[config.mk]
export PLATFORM = ihp-sg13g2
export DESIGN_NAME = pipe_controller
export DESIGN_NICKNAME = d
export VERILOG_FILES = /design/src/rtl/pipe_controller.sv
export SDC_FILE = /design/constraint.sdc
export NUM_CORES = 1
export LEC_CHECK = 0
export BUFFER_PORTS_ARGS = -buffer_cell sg13g2_buf_4
export CAP_MARGIN = 0
export CORE_MARGIN = 25
export CORE_UTILIZATION = 47
export CTS_BUF_LIST = sg13g2_buf_16
export CTS_CLUSTER_SIZE = 4
export DETAILED_ROUTE_END_ITERATION = 8
export HOLD_SLACK_MARGIN = 0.1
export PLACE_DENSITY = 0.78
export SLEW_MARGIN = 0
export SYNTH_ARGS = -nofsm -noshare
export SYNTH_HDL_FRONTEND = slang
export SYNTH_SLANG_ARGS = --single-unit
[constraint.sdc]
create_clock -name clk -period 0.8 [get_ports clk]
set_input_delay 0.16 -clock clk [delete_from_list [all_inputs] [get_ports clk]]
set_output_delay 0.16 -clock clk [all_outputs]
set_load 0.02 [all_outputs]
[src/rtl/pipe_controller.sv]
// -----------------------------------------------------------------------------
// pipe_controller
//   Pipelined control unit for the 5-stage MIPS core. Decodes the D-stage
//   instruction (main_dec + alu_dec), carries the control word through the
//   E, M and W pipeline registers with flush/bubble handling, and raises a
//   multi-cycle stall while a div/divu occupies E.
//
//   Optional feature macro: HILO_DIV_EN
//     defined   : divide FSM, counter and div_busy hold/bubble logic present.
//     undefined : div_busy tied to 0; divides pass E in a single cycle.
//
// Ports
//   clk, rst_n            : rising-edge clock, async active-low reset
//   op_d, funct_d, rt_d   : D-stage instruction fields
//   flush_e               : load a bubble into E on the next edge
//   branch_d, jump_d,
//   jumpr_d               : combinational D-stage decode
//   alucontrol_e, alusrc_e,
//   regdst_e, write_al_e,
//   regwrite_e, memtoreg_e: E-stage controls
//   regwrite_m, memtoreg_m,
//   memwrite_m            : M-stage controls
//   regwrite_w, memtoreg_w: W-stage controls
//   div_busy              : stall request; datapath holds F, D and E
// -----------------------------------------------------------------------------

// Main decoder: register/memory/branch controls from opcode, funct and rt.
module main_dec (
    input  logic [5:0] op,
    input  logic [5:0] funct,
    input  logic [4:0] rt,
    output logic       regwrite,
    output logic       regdst,
    output logic       alusrc,
    output logic       memtoreg,
    output logic       memwrite,
    output logic       branch,
    output logic       jump,
    output logic       jumpr,
    output logic       write_al
);
    always_comb begin
        regwrite = 1'b0;
        regdst   = 1'b0;
        alusrc   = 1'b0;
        memtoreg = 1'b0;
        memwrite = 1'b0;
        branch   = 1'b0;
        jump     = 1'b0;
        jumpr    = 1'b0;
        write_al = 1'b0;
        case (op)
            6'b000000: begin
                case (funct)
                    // shifts, mfhi/mflo, arithmetic/logic: write rd
                    6'b000000, 6'b000010, 6'b000011, 6'b000100, 6'b000110,
                    6'b000111, 6'b010000, 6'b010010, 6'b100000, 6'b100001,
                    6'b100010, 6'b100011, 6'b100100, 6'b100101, 6'b100110,
                    6'b100111, 6'b101010, 6'b101011: begin
                        regwrite = 1'b1;
                        regdst   = 1'b1;
                    end
                    6'b001000: jumpr = 1'b1;                        // jr
                    6'b001001: begin                                // jalr
                        jumpr    = 1'b1;
                        regwrite = 1'b1;
                        regdst   = 1'b1;
                        write_al = 1'b1;
                    end
                    // mthi/mtlo/mult/multu/div/divu touch only HI/LO
                    default: ;
                endcase
            end
            6'b000001: begin                                        // REGIMM
                case (rt)
                    5'b00000, 5'b00001: branch = 1'b1;              // bltz/bgez
                    5'b10000, 5'b10001: begin                       // bltzal/bgezal
                        branch   = 1'b1;
                        regwrite = 1'b1;
                        write_al = 1'b1;
                    end
                    default: ;
                endcase
            end
            6'b000010: jump = 1'b1;                                 // j
            6'b000011: begin                                        // jal
                jump     = 1'b1;
                regwrite = 1'b1;
                write_al = 1'b1;
            end
            6'b000100, 6'b000101, 6'b000110, 6'b000111: branch = 1'b1;
            6'b001000, 6'b001001, 6'b001010, 6'b001011,
            6'b001100, 6'b001101, 6'b001110, 6'b001111: begin       // immediates
                regwrite = 1'b1;
                alusrc   = 1'b1;
            end
            6'b100011: begin                                        // lw
                regwrite = 1'b1;
                alusrc   = 1'b1;
                memtoreg = 1'b1;
            end
            6'b101011: begin                                        // sw
                alusrc   = 1'b1;
                memwrite = 1'b1;
            end
            default: ;
        endcase
    end
endmodule

// ALU decoder: ALU operation code from opcode and funct.
module alu_dec #(
    parameter int ALUCTRL_W = 8
) (
    input  logic [5:0]           op,
    input  logic [5:0]           funct,
    output logic [ALUCTRL_W-1:0] alucontrol
);
    localparam logic [7:0] ALU_NOP   = 8'd0;
    localparam logic [7:0] ALU_ADD   = 8'd1;
    localparam logic [7:0] ALU_ADDU  = 8'd2;
    localparam logic [7:0] ALU_SUB   = 8'd3;
    localparam logic [7:0] ALU_SUBU  = 8'd4;
    localparam logic [7:0] ALU_AND   = 8'd5;
    localparam logic [7:0] ALU_OR    = 8'd6;
    localparam logic [7:0] ALU_XOR   = 8'd7;
    localparam logic [7:0] ALU_NOR   = 8'd8;
    localparam logic [7:0] ALU_SLT   = 8'd9;
    localparam logic [7:0] ALU_SLTU  = 8'd10;
    localparam logic [7:0] ALU_SLL   = 8'd11;
    localparam logic [7:0] ALU_SRL   = 8'd12;
    localparam logic [7:0] ALU_SRA   = 8'd13;
    localparam logic [7:0] ALU_SLLV  = 8'd14;
    localparam logic [7:0] ALU_SRLV  = 8'd15;
    localparam logic [7:0] ALU_SRAV  = 8'd16;
    localparam logic [7:0] ALU_LUI   = 8'd17;
    localparam logic [7:0] ALU_MULT  = 8'd18;
    localparam logic [7:0] ALU_MULTU = 8'd19;
    localparam logic [7:0] ALU_DIV   = 8'd20;
    localparam logic [7:0] ALU_DIVU  = 8'd21;
    localparam logic [7:0] ALU_MFHI  = 8'd22;
    localparam logic [7:0] ALU_MFLO  = 8'd23;
    localparam logic [7:0] ALU_MTHI  = 8'd24;
    localparam logic [7:0] ALU_MTLO  = 8'd25;

    logic [7:0] code;

    always_comb begin
        code = ALU_NOP;
        case (op)
            6'b000000: begin
                case (funct)
                    6'b000000: code = ALU_SLL;
                    6'b000010: code = ALU_SRL;
                    6'b000011: code = ALU_SRA;
                    6'b000100: code = ALU_SLLV;
                    6'b000110: code = ALU_SRLV;
                    6'b000111: code = ALU_SRAV;
                    6'b010000: code = ALU_MFHI;
                    6'b010001: code = ALU_MTHI;
                    6'b010010: code = ALU_MFLO;
                    6'b010011: code = ALU_MTLO;
                    6'b011000: code = ALU_MULT;
                    6'b011001: code = ALU_MULTU;
                    6'b011010: code = ALU_DIV;
                    6'b011011: code = ALU_DIVU;
                    6'b100000: code = ALU_ADD;
                    6'b100001: code = ALU_ADDU;
                    6'b100010: code = ALU_SUB;
                    6'b100011: code = ALU_SUBU;
                    6'b100100: code = ALU_AND;
                    6'b100101: code = ALU_OR;
                    6'b100110: code = ALU_XOR;
                    6'b100111: code = ALU_NOR;
                    6'b101010: code = ALU_SLT;
                    6'b101011: code = ALU_SLTU;
                    default:   code = ALU_NOP;   // jr/jalr and unknown funct
                endcase
            end
            6'b000001, 6'b000100, 6'b000101,
            6'b000110, 6'b000111: code = ALU_SUB;  // branch compare
            6'b001000:            code = ALU_ADD;
            6'b001001:            code = ALU_ADDU;
            6'b001010:            code = ALU_SLT;
            6'b001011:            code = ALU_SLTU;
            6'b001100:            code = ALU_AND;
            6'b001101:            code = ALU_OR;
            6'b001110:            code = ALU_XOR;
            6'b001111:            code = ALU_LUI;
            6'b100011, 6'b101011: code = ALU_ADD;  // address generation
            default:              code = ALU_NOP;
        endcase
    end

    assign alucontrol = ALUCTRL_W'(code);
endmodule

module pipe_controller #(
    parameter int ALUCTRL_W  = 8,
    parameter int DIV_CYCLES = 32,
    parameter int CNT_W      = $clog2(DIV_CYCLES)
) (
    input  logic                 clk,
    input  logic                 rst_n,
    input  logic [5:0]           op_d,
    input  logic [5:0]           funct_d,
    input  logic [4:0]           rt_d,
    input  logic                 flush_e,
    output logic                 branch_d,
    output logic                 jump_d,
    output logic                 jumpr_d,
    output logic [ALUCTRL_W-1:0] alucontrol_e,
    output logic                 alusrc_e,
    output logic                 regdst_e,
    output logic                 write_al_e,
    output logic                 regwrite_e,
    output logic                 memtoreg_e,
    output logic                 regwrite_m,
    output logic                 memtoreg_m,
    output logic                 memwrite_m,
    output logic                 regwrite_w,
    output logic                 memtoreg_w,
    output logic                 div_busy
);
    if (DIV_CYCLES < 2 || CNT_W < $clog2(DIV_CYCLES)) begin : g_bad_cfg
        $error("pipe_controller: DIV_CYCLES must be >= 2 and CNT_W wide enough");
    end

    typedef struct packed {
        logic [ALUCTRL_W-1:0] alucontrol;
        logic                 alusrc;
        logic                 regdst;
        logic                 write_al;
        logic                 regwrite;
        logic                 memtoreg;
        logic                 memwrite;
    } ctrl_e_t;

    typedef struct packed {
        logic regwrite;
        logic memtoreg;
        logic memwrite;
    } ctrl_m_t;

    typedef struct packed {
        logic regwrite;
        logic memtoreg;
    } ctrl_w_t;

    logic                 dec_regwrite, dec_regdst, dec_alusrc, dec_memtoreg;
    logic                 dec_memwrite, dec_write_al;
    logic [ALUCTRL_W-1:0] dec_alucontrol;
    ctrl_e_t              ctrl_d;
    ctrl_e_t              ctrl_p1;
    ctrl_m_t              ctrl_p2;
    ctrl_w_t              ctrl_p3;

    // ---- D stage: combinational decode ----
    main_dec u_main_dec (
        .op       (op_d),
        .funct    (funct_d),
        .rt       (rt_d),
        .regwrite (dec_regwrite),
        .regdst   (dec_regdst),
        .alusrc   (dec_alusrc),
        .memtoreg (dec_memtoreg),
        .memwrite (dec_memwrite),
        .branch   (branch_d),
        .jump     (jump_d),
        .jumpr    (jumpr_d),
        .write_al (dec_write_al)
    );

    alu_dec #(.ALUCTRL_W(ALUCTRL_W)) u_alu_dec (
        .op         (op_d),
        .funct      (funct_d),
        .alucontrol (dec_alucontrol)
    );

    always_comb begin
        ctrl_d            = '0;
        ctrl_d.alucontrol = dec_alucontrol;
        ctrl_d.alusrc     = dec_alusrc;
        ctrl_d.regdst     = dec_regdst;
        ctrl_d.write_al   = dec_write_al;
        ctrl_d.regwrite   = dec_regwrite;
        ctrl_d.memtoreg   = dec_memtoreg;
        ctrl_d.memwrite   = dec_memwrite;
    end

`ifdef HILO_DIV_EN
    typedef enum logic [1:0] {IDLE, BUSY, DONE} div_state_t;

    logic             is_div_d;
    logic             is_div_p1;
    div_state_t       state_q, state_nxt;
    logic [CNT_W-1:0] cnt_q, cnt_nxt;

    assign is_div_d = (op_d == 6'b000000) &&
                      ((funct_d == 6'b011010) || (funct_d == 6'b011011));
`else
    assign div_busy = 1'b0;
`endif

    // ---- D/E boundary: hold during a divide, else flush, else load ----
    always_ff @(posedge clk or negedge rst_n) begin
        if (!rst_n) begin
            ctrl_p1   <= '0;
`ifdef HILO_DIV_EN
            is_div_p1 <= 1'b0;
`endif
        end else if (!div_busy) begin
            if (flush_e) begin
                ctrl_p1   <= '0;
`ifdef HILO_DIV_EN
                is_div_p1 <= 1'b0;
`endif
            end else begin
                ctrl_p1   <= ctrl_d;
`ifdef HILO_DIV_EN
                is_div_p1 <= is_div_d;
`endif
            end
        end
    end

`ifdef HILO_DIV_EN
    // Divide occupancy: IDLE covers the first stall cycle, BUSY counts the
    // remaining DIV_CYCLES-1, DONE releases E for one advancing edge.
    always_ff @(posedge clk or negedge rst_n) begin
        if (!rst_n) begin
            state_q <= IDLE;
            cnt_q   <= '0;
        end else begin
            state_q <= state_nxt;
            cnt_q   <= cnt_nxt;
        end
    end

    always_comb begin
        state_nxt = state_q;
        cnt_nxt   = cnt_q;
        div_busy  = 1'b0;
        case (state_q)
            IDLE: begin
                div_busy = is_div_p1;
                if (is_div_p1) begin
                    state_nxt = BUSY;
                    cnt_nxt   = CNT_W'(DIV_CYCLES - 2);
                end
            end
            BUSY: begin
                div_busy = 1'b1;
                if (cnt_q == '0) begin
                    state_nxt = DONE;
                end else begin
                    cnt_nxt = cnt_q - CNT_W'(1);
                end
            end
            DONE: begin
                state_nxt = IDLE;
            end
            default: begin
                state_nxt = IDLE;
                cnt_nxt   = '0;
            end
        endcase
    end
`endif

    // ---- E/M boundary: bubble while E is held ----
    always_ff @(posedge clk or negedge rst_n) begin
        if (!rst_n) begin
            ctrl_p2 <= '0;
        end else if (div_busy) begin
            ctrl_p2 <= '0;
        end else begin
            ctrl_p2.regwrite <= ctrl_p1.regwrite;
            ctrl_p2.memtoreg <= ctrl_p1.memtoreg;
            ctrl_p2.memwrite <= ctrl_p1.memwrite;
        end
    end

    // ---- M/W boundary ----
    always_ff @(posedge clk or negedge rst_n) begin
        if (!rst_n) begin
            ctrl_p3 <= '0;
        end else begin
            ctrl_p3.regwrite <= ctrl_p2.regwrite;
            ctrl_p3.memtoreg <= ctrl_p2.memtoreg;
        end
    end

    assign alucontrol_e = ctrl_p1.alucontrol;
    assign alusrc_e     = ctrl_p1.alusrc;
    assign regdst_e     = ctrl_p1.regdst;
    assign write_al_e   = ctrl_p1.write_al;
    assign regwrite_e   = ctrl_p1.regwrite;
    assign memtoreg_e   = ctrl_p1.memtoreg;
    assign regwrite_m   = ctrl_p2.regwrite;
    assign memtoreg_m   = ctrl_p2.memtoreg;
    assign memwrite_m   = ctrl_p2.memwrite;
    assign regwrite_w   = ctrl_p3.regwrite;
    assign memtoreg_w   = ctrl_p3.memtoreg;
endmodule

==> results of run 1 <==
-- final timing paths --
kind	from	to	slack (ns)	depth (start not counted)
max	op_d[3]	jumpr_d	-0.10	5
min	ctrl_p1[0]$_DFF_PN0_	memwrite_m$_DFF_PN0_	0.20	0
max reg2reg	memtoreg_e$_DFF_PN0_	memtoreg_m$_DFF_PN0_	0.48	0
min reg2reg	ctrl_p1[0]$_DFF_PN0_	memwrite_m$_DFF_PN0_	0.20	0
max in group asynchronous	rst_n	memtoreg_m$_DFF_PN0_	0.40	2
min in group asynchronous	rst_n	alucontrol_e[0]$_DFF_PN0_	0.36	2
-- metrics by stage --
step,TNS [ns],area [sq um],cells
3_5_place_dp,-1.513,2836,221
2_1_floorplan,-0.02589,2077,149
6_report,-0.4435,3540,237
4_1_cts,-0.3612,3166,230
3_3_place_gp,-1.174,2836,221
5_1_grt,-0.8988,3540,237
-- metal layers --
metal	track usage	vias to the layer above	wire (um)	share of wire
Metal3	0.07935	127	2445	0.36
Metal4	0.001359	3	746	0.11
Metal5	0	-	16	0.0024
Metal1	-	696	-	-
Metal2	0.1621	653	3580	0.53
-- sequential cells by signal (all words and copies together) (netlist names) --
name,count
ctrl_p1,1
regwrite_w,1
alucontrol_e,5
regdst_e,1
memtoreg_w,1
write_al_e,1
memwrite_m,1
regwrite_m,1
memtoreg_m,1
memtoreg_e,1
alusrc_e,1
regwrite_e,1
-- cells in the final DEF (no fill, tap or decap) --
master / n
buf_1: 41
buf_4: 30
o21ai_1: 16
dfrbpq_1: 16
buf_2: 15
buf_16: 11
nand2b_1: 10
a21oi_1: 10
buf_8: 8
nor2_1: 7
inv_1: 7
nor2b_2: 6
nor4_2: 6
nand2_1: 6
a22oi_1: 5
nand3_1: 4
nor3_2: 4
tielo: 4
nor3_1: 3
a21oi_2: 3
nor2b_1: 3
nand4_1: 3
nor2_2: 2
and2_1: 2
a21o_1: 2
or2_1: 2
and4_1: 2
nand2b_2: 1
or3_1: 1
inv_2: 1
and2_2: 1
nor4_1: 1
nand2_2: 1
and3_1: 1
xor2_1: 1
or2_2: 1
-- repair_timing --
item	CTS	global route
resized for setup	8	42
setup endpoints to repair	6	13
pin swaps	2	17
setup buffers	4	7
-- power breakdown --
group	internal [uW]	switching (uW)
combinational	241	209
clock	907	275
sequential	1100	3.38
total	2250	487
-- layout make-up --
class / instances / share of cell area
inverters: 8 / 0.01281
clock buffers: 5 / 0.06407
multi-input cells: 104 / 0.3178
flip-flops and latches: 16 / 0.2214
tie cells: 4 / 0.008201
repair buffers: 100 / 0.3757
-- worst max-delay path, stage by stage --
cell,delay (ns)
buf_16,0.06
nor4_2,0.13
and2_2,0.14
and4_1,0.16
buf_8,0.09
-- cells by family (layout without fill, tap and decap cells) --
logic type	after synthesis	after routing	share of synthesized area
AOI/OAI and AO/OA	36	36	0.1684
xor gates and xnor gates	1	1	0.007131
buffers and inverters	25	113	0.1159
DFF	16	16	0.3851
other	1	4	0.003565
and+or+nand+nor	67	67	0.3200
==> reports/metrics.sh, run 1 <==
DRV.MAX_CAP_VIOLATION_COUNT=0
DRTPASS1ITERATIONS=4
SETUP_WS_NS=-0.1010
GRT_PASS1_VIAS=1294
REPORT.FINAL.HOLD_VIOL_COUNT=0
FF_LATCH_AREA_SQ_UM=783.8
LAYOUT.NETS=259
CLOCK_SINK_COUNT=16
FINAL.MIN_CLOCK_PERIOD_NS=0.9010
ARRIVAL_NS=0.74
WIRE_PER_INST_UM=28.65
FINAL_SLEW_VIOL_COUNT=0
FINALHOLDWORSTSLACK_NS=0.2014
LAYOUT_WORST_PATH_CYCLE_SHARE=1.126
POSTROUTEWIRELENGTH_MM=6.789
CTS_HOLD_BUF=0
CTS_TREE='done'
SETUP.WORST_PATH.END_CLASS='output pin'
SYNTH_TOP_FLOP_CELL='dfrbpq_1'
CTS.HTREE.LEVELS=2
CLOCK_ROOT_BUFFER='buf_16'
SYN_AREA_PER_CELL_SQ_UM=13.94
PORT-BUFFER-COUNT=36
WORST_SETUP_HOLD_PATH_CLK_SLEW_NS=0.02
FINAL_ANTENNA_NET_COUNT=0
POST-DP-HPWL_MM=4.514
RUN_STATUS='finished, violations left'
REPORT.POWER.TOTAL_uW=2739
TIMING_WORST_SLEW_PIN_VALUE_NS=0.2062
FRACTION_OF_SYNTHESIZED_CELL_AREA_TAKEN_BY_THE_TOP_AREA_CELL_TYPE=0.3851
FIRST_ITER_VIOLATIONS=231
FLOORPLAN.CORE_AREA_SQ_UM=4195
INITIAL_CORE_UTILIZATION=0.4853
ROUTE.VIAS.TOTAL=1479
PLACE_WS_NS=-0.1712
VIASPERCELL=6.241
P_LEAK_uW=0.08452
UNREPAIRED_SETUP_ENDPOINTS_AFTER_GLOBAL_ROUTING='true'
CTS_MADE_BUFFERS=5
WORST_SKEW_PAIR_LATER_PIN_LATENCY_NS=0.13
MIN_PATH_TYPE='reg -> reg'
SETUP.WORST_PATH.CLASS='in -> out'
CP.REQUIRED_NS=0.64
DIE_AREA_SQ_UM=13410
YOSYSWARNINGS=1
NUMBER_OF_ANTENNA_VIOLATIONS_AT_THE_FIRST_CHECK_IN_GLOBAL_ROUTING=0
DRCVIOLATIONCOUNT=0
GLOBAL_ROUTE_WIRE_LENGTH_BEFORE_REPAIR_MM=8.841
PIN_COUNT_OF_THE_BIGGEST_NET_ENTERING_GLOBAL_ROUTING=9
AREA.GROWTH.SYNTH_TO_FINAL_PCT=73.89
FINAL-SETUP-VIOL-COUNT=10
SYNTH_AREA_LEADERS='dfrbpq_1 39%, o21ai_1 7.1%, a21oi_1 5.8%'
CLK_PATH_BUF_DEPTH=2
FANOUT_VIOLATIONS=0
IRDROPWORSTVDD_V=0.002666
FINALCOREUTILIZATION=0.8439
DIE_HEIGHT_UM=115.8
HIGHEST_CLOCK_RATE_GHz=1.110
FLOORPLAN.ROWS=17
FINALCLOCKSKEW_NS=0.001195
FAILED_CHECKS='negative setup slack'
LAYOUT-DRIVE-GT1-SHARE=0.3797
ANTENNA_CELLS=0
SYNTH-SEQ-AREA-SHARE=0.3851
PLACE.GP.CONGESTION=0.5562
POSTSYNTHREGISTERBITS=16
POST-SYNTH-TOP-AREA-CELL='dfrbpq_1'
SETUP.WORST_PATH.START_CLASS='input pin'
TAP_CELLS=0
YS_TYPES=31
SLEW_HEADROOM=0.9178
SYNTH_TOP_CELLS_BY_COUNT='16 x dfrbpq_1, 16 x o21ai_1, 13 x a21oi_1'
CHIP_WIDTH_UM=115.8
SYN_AREA_SQ_UM=2036
GRT.OVERFLOW.TOTAL=0
IO_PINS=42
WORST-PATH-MAX-FANOUT=2
MULTIINPUTGATEAREA_SQ_UM=1125
GRT_UTIL_ALL_LAYERS=0.05819
N_FILL_CELL=142
SYNTH_CELLS=146
CELL_AREA_POWER_DENSITY_nW_PER_UM2=773.7
Note: power is estimated with default switching activity, not from simulation.
==> run 2, diff against run 1 <==
--- a/config.mk
+++ b/config.mk
@@ -18,3 +18,4 @@
 export SYNTH_ARGS = -nofsm -noshare
 export SYNTH_HDL_FRONTEND = slang
 export SYNTH_SLANG_ARGS = --single-unit
+export TNS_END_PERCENT = 10
==> run 2 against run 1 <==
  * The run still ends with negative setup slack unresolved
  * Critical endpoint is now alucontrol_e[4]$_DFF_PN0_
  * Hold slack lost 0.013 ns
  * Utilization shrank 7.1 points
  * Wire length shrank 23%
  * Register-to-register slack is essentially flat
  * Clock power is essentially flat
  * Non-clock buffer count shrank 9
  * Die area is the same
==> reports/metrics.sh, run 2 (same netlist as run 1, synthesis figures left out) <==
LAYOUT.NETS=250  # -3.5%
IRDROPWORSTVDD_V=0.004008  # +50%
SETUP.WORST_PATH.START_CLASS='input pin'
DIE_HEIGHT_UM=115.8  # unchanged
LAYOUT_WORST_PATH_CYCLE_SHARE=1.122  # -0.003708
FLOORPLAN.CORE_AREA_SQ_UM=4195  # unchanged
CTS_HOLD_BUF=0  # unchanged
FAILED_CHECKS='negative setup slack'
IO_PINS=42  # unchanged
ARRIVAL_NS=0.89  # +0.15 ns
SETUP.WORST_PATH.END_CLASS='flip-flop'
CTS_TREE='done'
DRTPASS1ITERATIONS=4  # unchanged
GLOBAL_ROUTE_WIRE_LENGTH_BEFORE_REPAIR_MM=8.294  # -6.2%
DRCVIOLATIONCOUNT=0  # unchanged
WORST_SETUP_HOLD_PATH_CLK_SLEW_NS=0.02  # about the same
FINALCLOCKSKEW_NS=0.0003432  # -0.0008517 ns
CTS_MADE_BUFFERS=5  # unchanged
NUMBER_OF_ANTENNA_VIOLATIONS_AT_THE_FIRST_CHECK_IN_GLOBAL_ROUTING=0  # unchanged
POST-DP-HPWL_MM=4.095  # -9.3%
REPORT.FINAL.HOLD_VIOL_COUNT=0  # unchanged
FANOUT_VIOLATIONS=0  # unchanged
GRT.OVERFLOW.TOTAL=0  # unchanged
FINALCOREUTILIZATION=0.7729  # -0.07093
FINAL_ANTENNA_NET_COUNT=0  # unchanged
DPL-INSTANCE-AREA_SQ_UM=2803  # -1.2%
DIE_AREA_SQ_UM=13410  # unchanged
LAYOUT_COMMONEST_CELL='buf_1'
FLOORPLAN.ROWS=17  # unchanged
AREA.GROWTH.SYNTH_TO_FINAL_PCT=59.27
CLOCK_ROOT_BUFFER='buf_16'
TAP_CELLS=0  # unchanged
POSTLAYOUTCELLAREA_SQ_UM=3242  # -8.4%
WORST-PATH-MAX-FANOUT=3  # +1
SETUP_WS_NS=-0.09799  # +0.002967 ns
PLACE.GP.CONGESTION=0.5318  # -4.4%
FIRST_ITER_VIOLATIONS=110  # -52%
FINAL.MIN_CLOCK_PERIOD_NS=0.8980  # -0.002967 ns
UNREPAIRED_SETUP_ENDPOINTS_AFTER_GLOBAL_ROUTING='true'
POSTROUTEWIRELENGTH_MM=5.254  # -23%
WIRE_PER_INST_UM=23.04  # -20%
TIMING_WORST_SLEW_PIN_VALUE_NS=0.1519  # -0.05428 ns
DRV.MAX_CAP_VIOLATION_COUNT=0  # unchanged
PIN_COUNT_OF_THE_BIGGEST_NET_ENTERING_GLOBAL_ROUTING=9  # unchanged
ROUTE.VIAS.TOTAL=1295  # -12%
P_LEAK_uW=0.09327  # +10%
CTS.HTREE.LEVELS=2  # unchanged
LAYOUT-DRIVE-GT1-SHARE=0.3246  # -0.05519
WORST_SKEW_PAIR_LATER_PIN_LATENCY_NS=0.13  # about the same
SLEW_HEADROOM=0.9394  # +0.02165
CELL_AREA_POWER_DENSITY_nW_PER_UM2=816.6  # +5.5%
CP.REQUIRED_NS=0.79  # +0.15 ns
FINAL_CELL_MIX='39 x buf_1, 32 x buf_4, 16 x o21ai_1, 16 x dfrbpq_1, 13 x buf_2'
TNS_NS=-0.4268  # +0.01665 ns
INITIAL_CORE_UTILIZATION=0.4853  # unchanged
ANTENNA_CELLS=0  # unchanged
FINAL-SETUP-VIOL-COUNT=7  # -3
REPORT.POWER.TOTAL_uW=2648  # -3.3%
PORT-BUFFER-COUNT=36  # unchanged
GRT_UTIL_ALL_LAYERS=0.05352  # -0.004670
FINAL_SLEW_VIOL_COUNT=0  # unchanged
SETUP.WORST_PATH.CLASS='in -> reg'
LARGEST_REGISTER_FF_COUNT=5  # unchanged
CLOCK_SINK_COUNT=16  # unchanged
VIASPERCELL=5.680  # -9.0%
RUN_STATUS='finished, violations left'
CLK_PATH_BUF_DEPTH=2  # unchanged
GRT_PASS1_VIAS=1309  # +1.2%
HIGHEST_CLOCK_RATE_GHz=1.114  # +0.33%
CHIP_WIDTH_UM=115.8  # unchanged
FINALHOLDWORSTSLACK_NS=0.1888  # -0.01262 ns
MIN_PATH_TYPE='reg -> reg'
==> run 2: changes by cell type in the layout (fill, tap and decap cells not counted), moves of 2 or more <==
cell     before  now
a21oi_1      10   12
a21oi_2       3    1
buf_1        41   39
buf_16       11    7
buf_2        15   13
buf_4        30   32
buf_8         8    5
nor2b_1       3    5
nor2b_2       6    4
nor3_1        3    5
nor3_2        4    2
==> run 2: worst paths after layout <==
kind                                      start                        end  slack [ns]  cells after the start
setup / recovery                        op_d[4]  alucontrol_e[4]$_DFF_PN0_        -0.1                      7
hold / removal             ctrl_p1[0]$_DFF_PN0_       memwrite_m$_DFF_PN0_        0.19                      0
setup reg to reg           regwrite_e$_DFF_PN0_       regwrite_m$_DFF_PN0_        0.49                      0
hold reg to reg            ctrl_p1[0]$_DFF_PN0_       memwrite_m$_DFF_PN0_        0.19                      0
max in group asynchronous                 rst_n  alucontrol_e[4]$_DFF_PN0_        0.41                      2
min in group asynchronous                 rst_n       regwrite_w$_DFF_PN0_        0.21                      1
==> run 2: repair_timing <==
action,in CTS,in global routing
setup buffers,1,3
setup endpoints to repair,6,11
gates resized for setup,7,15
pin swaps,4,6
==> run 2: layout make-up <==
| class | instances | area (sq um) |
|---|---|---|
| fillers | 174 | 952.6 |
| tie cells | 4 | 29.03 |
| flip-flops and latches | 16 | 783.8 |
| clock buffers | 5 | 226.8 |
| multi-input cells | 104 | 1085 |
| inverters | 8 | 43.55 |
| repair buffers | 91 | 1074 |
==> run 2: stage by stage <==
step / instances / setup slack (ns)
2_1_floorplan: 149 / -0.01991
3_3_place_gp: 219 / -0.1265
3_5_place_dp: 219 / -0.1612
4_1_cts: 225 / -0.09809
5_1_grt: 228 / -0.1703
6_report: 228 / -0.09799
==> run 2: layer usage <==
metal   up-vias  GRT usage  routed length [um]
Metal1      669          -                   -
Metal2      586     0.1417                2849
Metal3       40    0.07961                2174
Metal4        0          0                 229
Metal5        -          0                   0
==> run 2: power breakdown <==
| group | total, uW | switching (uW) | internal, uW |
|---|---|---|---|
| registers | 1110 | 3.08 | 1100 |
| logic | 362 | 176 | 185 |
| clock network | 1180 | 273 | 907 |
==> run 2: critical path: stages <==
cell and delay (ns):
buf_16 0.06, nor4_2 0.13, and2_2 0.13, buf_2 0.08
nor2b_2 0.12, o21ai_1 0.09, o21ai_1 0.12
==> run 3, diff against run 2 <==
--- a/config.mk
+++ b/config.mk
@@ -7,13 +7,15 @@
 export LEC_CHECK = 0
 export BUFFER_PORTS_ARGS = -buffer_cell sg13g2_buf_4
 export CAP_MARGIN = 0
-export CORE_MARGIN = 25
-export CORE_UTILIZATION = 47
+export CELL_PAD_IN_SITES_DETAIL_PLACEMENT = 0
+export CELL_PAD_IN_SITES_GLOBAL_PLACEMENT = 1
+export CORE_MARGIN = 18
+export CORE_UTILIZATION = 35
 export CTS_BUF_LIST = sg13g2_buf_16
 export CTS_CLUSTER_SIZE = 4
 export DETAILED_ROUTE_END_ITERATION = 8
 export HOLD_SLACK_MARGIN = 0.1
-export PLACE_DENSITY = 0.78
+export PLACE_DENSITY_LB_ADDON = 0.1
 export SLEW_MARGIN = 0
 export SYNTH_ARGS = -nofsm -noshare
 export SYNTH_HDL_FRONTEND = slang
==> run 3 against run 2 <==
  * The run still ends with negative setup slack unresolved
  * Count of clock-buffer cells in the layout unchanged
  * First-iteration DRC count decreased by 72%
  * Sequential power barely moved
  * Clock skew increased by 0.00075 ns
  * Sequential share of layout area increased by 0.095 points
  * Setup slack got worse by 0.016 ns
  * Clock power about the same
  * Utilization decreased by 18 points
  * Hold slack improved by 0.00086 ns
  * Die area shrank 6.0%
  * Via count fell by 5.9%
  * Total power fell by 0.77%
  * Critical path type is now in -> out
  * Critical endpoint is now jumpr_d
==> reports/metrics.sh, run 3 (same netlist as run 1, synthesis figures left out) <==
RUN_STATUS='finished, violations left'
FAILED_CHECKS='negative setup slack'
WORST_SKEW_PAIR_LATER_PIN_LATENCY_NS=0.13  # about the same
MIN_PATH_TYPE='reg -> reg'
TIMING.RR.START='regwrite_m$_DFF_PN0_'
PLACE_INST=226  # +3.2%
FANOUT_VIOLATIONS=0  # unchanged
FINAL.MIN_CLOCK_PERIOD_NS=0.9142  # +0.01625 ns
DIE_HEIGHT_UM=112.3  # -3.1%
FINAL_CELL_MIX='44 x buf_1, 34 x buf_4, 16 x o21ai_1, 16 x dfrbpq_1, 15 x buf_2'
WORST_SETUP_STARTPOINT='funct_d[5]'
DPL-INSTANCE-AREA_SQ_UM=2843  # +1.4%
GLOBAL_ROUTE_WIRE_LENGTH_BEFORE_REPAIR_MM=7.905  # -4.7%
CTS_MADE_BUFFERS=5  # unchanged
DRCVIOLATIONCOUNT=0  # unchanged
FLOORPLAN.ROWS=19  # +2
ROUTE.VIAS.TOTAL=1219  # -5.9%
CHIP_WIDTH_UM=112.3  # -3.1%
LARGEST_REGISTER_FF_COUNT=5  # unchanged
ARRIVAL_NS=0.75  # -0.14 ns
DIE_AREA_SQ_UM=12600  # -6.0%
TIMING_WORST_SLEW_PIN_VALUE_NS=0.1580  # +0.006156 ns
CTS_TREE='done'
LAYOUT-DRIVE-GT1-SHARE=0.3219  # -0.002673
FLOORPLAN.CORE_AREA_SQ_UM=5447  # +30%
FINALCLOCKSKEW_NS=0.001097  # +0.0007540 ns
GRT.OVERFLOW.TOTAL=0  # unchanged
CLOCK_SINK_COUNT=16  # unchanged
SETUP_WS_NS=-0.1142  # -0.01625 ns
CLK_PATH_BUF_DEPTH=2  # unchanged
FIRST_ITER_VIOLATIONS=31  # -72%
CRITICAL_PATH.CELL_CHAIN='buf_4 -> nor2_2 -> buf_1 -> and4_1 -> buf_8'
UNREPAIRED_SETUP_ENDPOINTS_AFTER_GLOBAL_ROUTING='true'
POSTLAYOUTCELLAREA_SQ_UM=3230  # -0.39%
LAYOUT.NETS=255  # +2.0%
WORST_PATH_MAX_DELAY_CELL='and4_1'
FINAL_SLEW_VIOL_COUNT=0  # unchanged
WORST_PATH_DOMINANT_CELL_FAMILY='simple AND/OR/NAND/NOR gates'
FINAL_ANTENNA_NET_COUNT=0  # unchanged
SETUP.WORST_PATH.CLASS='in -> out'
IRDROPWORSTVDD_V=0.004437  # +11%
NUMBER_OF_ANTENNA_VIOLATIONS_AT_THE_FIRST_CHECK_IN_GLOBAL_ROUTING=0  # unchanged
CELL_AREA_POWER_DENSITY_nW_PER_UM2=813.5  # -0.38%
REPORT.POWER.TOTAL_uW=2627  # -0.77%
SETUP.WORST_PATH.END_CLASS='output pin'
VIASPERCELL=5.232  # -7.9%
HIGHEST_CLOCK_RATE_GHz=1.094  # -1.8%
FINAL-SETUP-VIOL-COUNT=7  # unchanged
IO_PINS=42  # unchanged
SLEW_HEADROOM=0.9370  # -0.002455
ANTENNA_CELLS=0  # unchanged
AREA.GROWTH.SYNTH_TO_FINAL_PCT=58.65
WORST_PATH_LARGEST_CELL_DELAY_NS=0.17  # +0.04 ns
WORST_SETUP_HOLD_PATH_CLK_SLEW_NS=0.02  # about the same
INITIAL_CORE_UTILIZATION=0.3738  # -0.1115
SETUP.WORST_PATH.START_CLASS='input pin'
PLACE.GP.CONGESTION=0.5109  # -3.9%
LAYOUT_WORST_PATH_CYCLE_SHARE=1.143  # +0.02031
CTS.HTREE.LEVELS=2  # unchanged
REPORT.FINAL.HOLD_VIOL_COUNT=0  # unchanged
DRV.MAX_CAP_VIOLATION_COUNT=0  # unchanged
PORT-BUFFER-COUNT=36  # unchanged
FIN_CELLS=233  # +2.2%
CLOCK_ROOT_BUFFER='buf_16'
GRT_PASS1_VIAS=1283  # -2.0%
TNS_NS=-0.3619  # +0.06491 ns
WIRE_PER_INST_UM=21.14  # -8.3%
CTS_HOLD_BUF=0  # unchanged
PIN_COUNT_OF_THE_BIGGEST_NET_ENTERING_GLOBAL_ROUTING=9  # unchanged
P_LEAK_uW=0.1602  # +72%
LAYOUT_COMMONEST_CELL='buf_1'
POSTROUTEWIRELENGTH_MM=4.925  # -6.3%
PLACE_WS_NS=-0.1844  # -0.02318 ns
DRTPASS1ITERATIONS=4  # unchanged
HP-START='ctrl_p1[0]$_DFF_PN0_'
WORST-PATH-MAX-FANOUT=8  # +5
TAP_CELLS=0  # unchanged
GRT_UTIL_ALL_LAYERS=0.05507  # +0.001556
CRIT_BUF_INV=3  # +1
CP.REQUIRED_NS=0.64  # -0.15 ns
POST-DP-HPWL_MM=4.073  # -0.53%
==> run 3: per-stage QoR <==
| step | utilization | hold WS, ns |
|---|---|---|
| after global placement | 0.5220 | 0.1851 |
| after CTS | 0.5783 | 0.1891 |
| after global routing | 0.5929 | 0.1921 |
| after floorplan | - | 0.1836 |
| after detailed placement | 0.5220 | 0.1853 |
| final | 0.5929 | 0.1897 |
==> run 3: path summary, 6_finish.rpt <==
kind	end	slack (ns)	cells past startpoint
worst max-delay path	jumpr_d	-0.11	5
worst min-delay path	memwrite_m$_DFF_PN0_	0.19	0
worst max register to register	regwrite_w$_DFF_PN0_	0.50	0
worst min register to register	memwrite_m$_DFF_PN0_	0.19	0
max in group asynchronous	regwrite_w$_DFF_PN0_	0.38	2
min in group asynchronous	alucontrol_e[2]$_DFF_PN0_	0.22	1
==> run 3: power by group <==
group          total, uW  internal, uW  switching, uW
clock network       1160           906            257
logic                357           182            175
registers           1110          1100           3.36
==> run 3: per-layer routing <==
metal | routed length, um | GRT usage | share of wire | up-vias
Metal5 | 0 | 0 | 0 | -
Metal4 | 51 | 0 | 0.010 | 0
Metal3 | 2232 | 0.08632 | 0.45 | 16
Metal2 | 2642 | 0.1407 | 0.54 | 522
Metal1 | - | - | - | 681
==> run 3: what timing repair did <==
| action | in CTS | in global routing |
|---|---|---|
| pin swaps | 4 | 4 |
| gates resized for setup | 7 | 12 |
| setup endpoints to repair | 10 | 13 |
| endpoints found under the hold margin | 0 | 0 |
| setup buffers | 2 | 0 |
==> run 3: area by class of cell <==
class                   instances  area [sq um]
clock buffers                   5         226.8
fillers                       321          2217
inverters                       8         43.55
tie cells                       4         29.03
multi-input cells             104          1083
repair buffers                 96          1063
flip-flops and latches         16         783.8
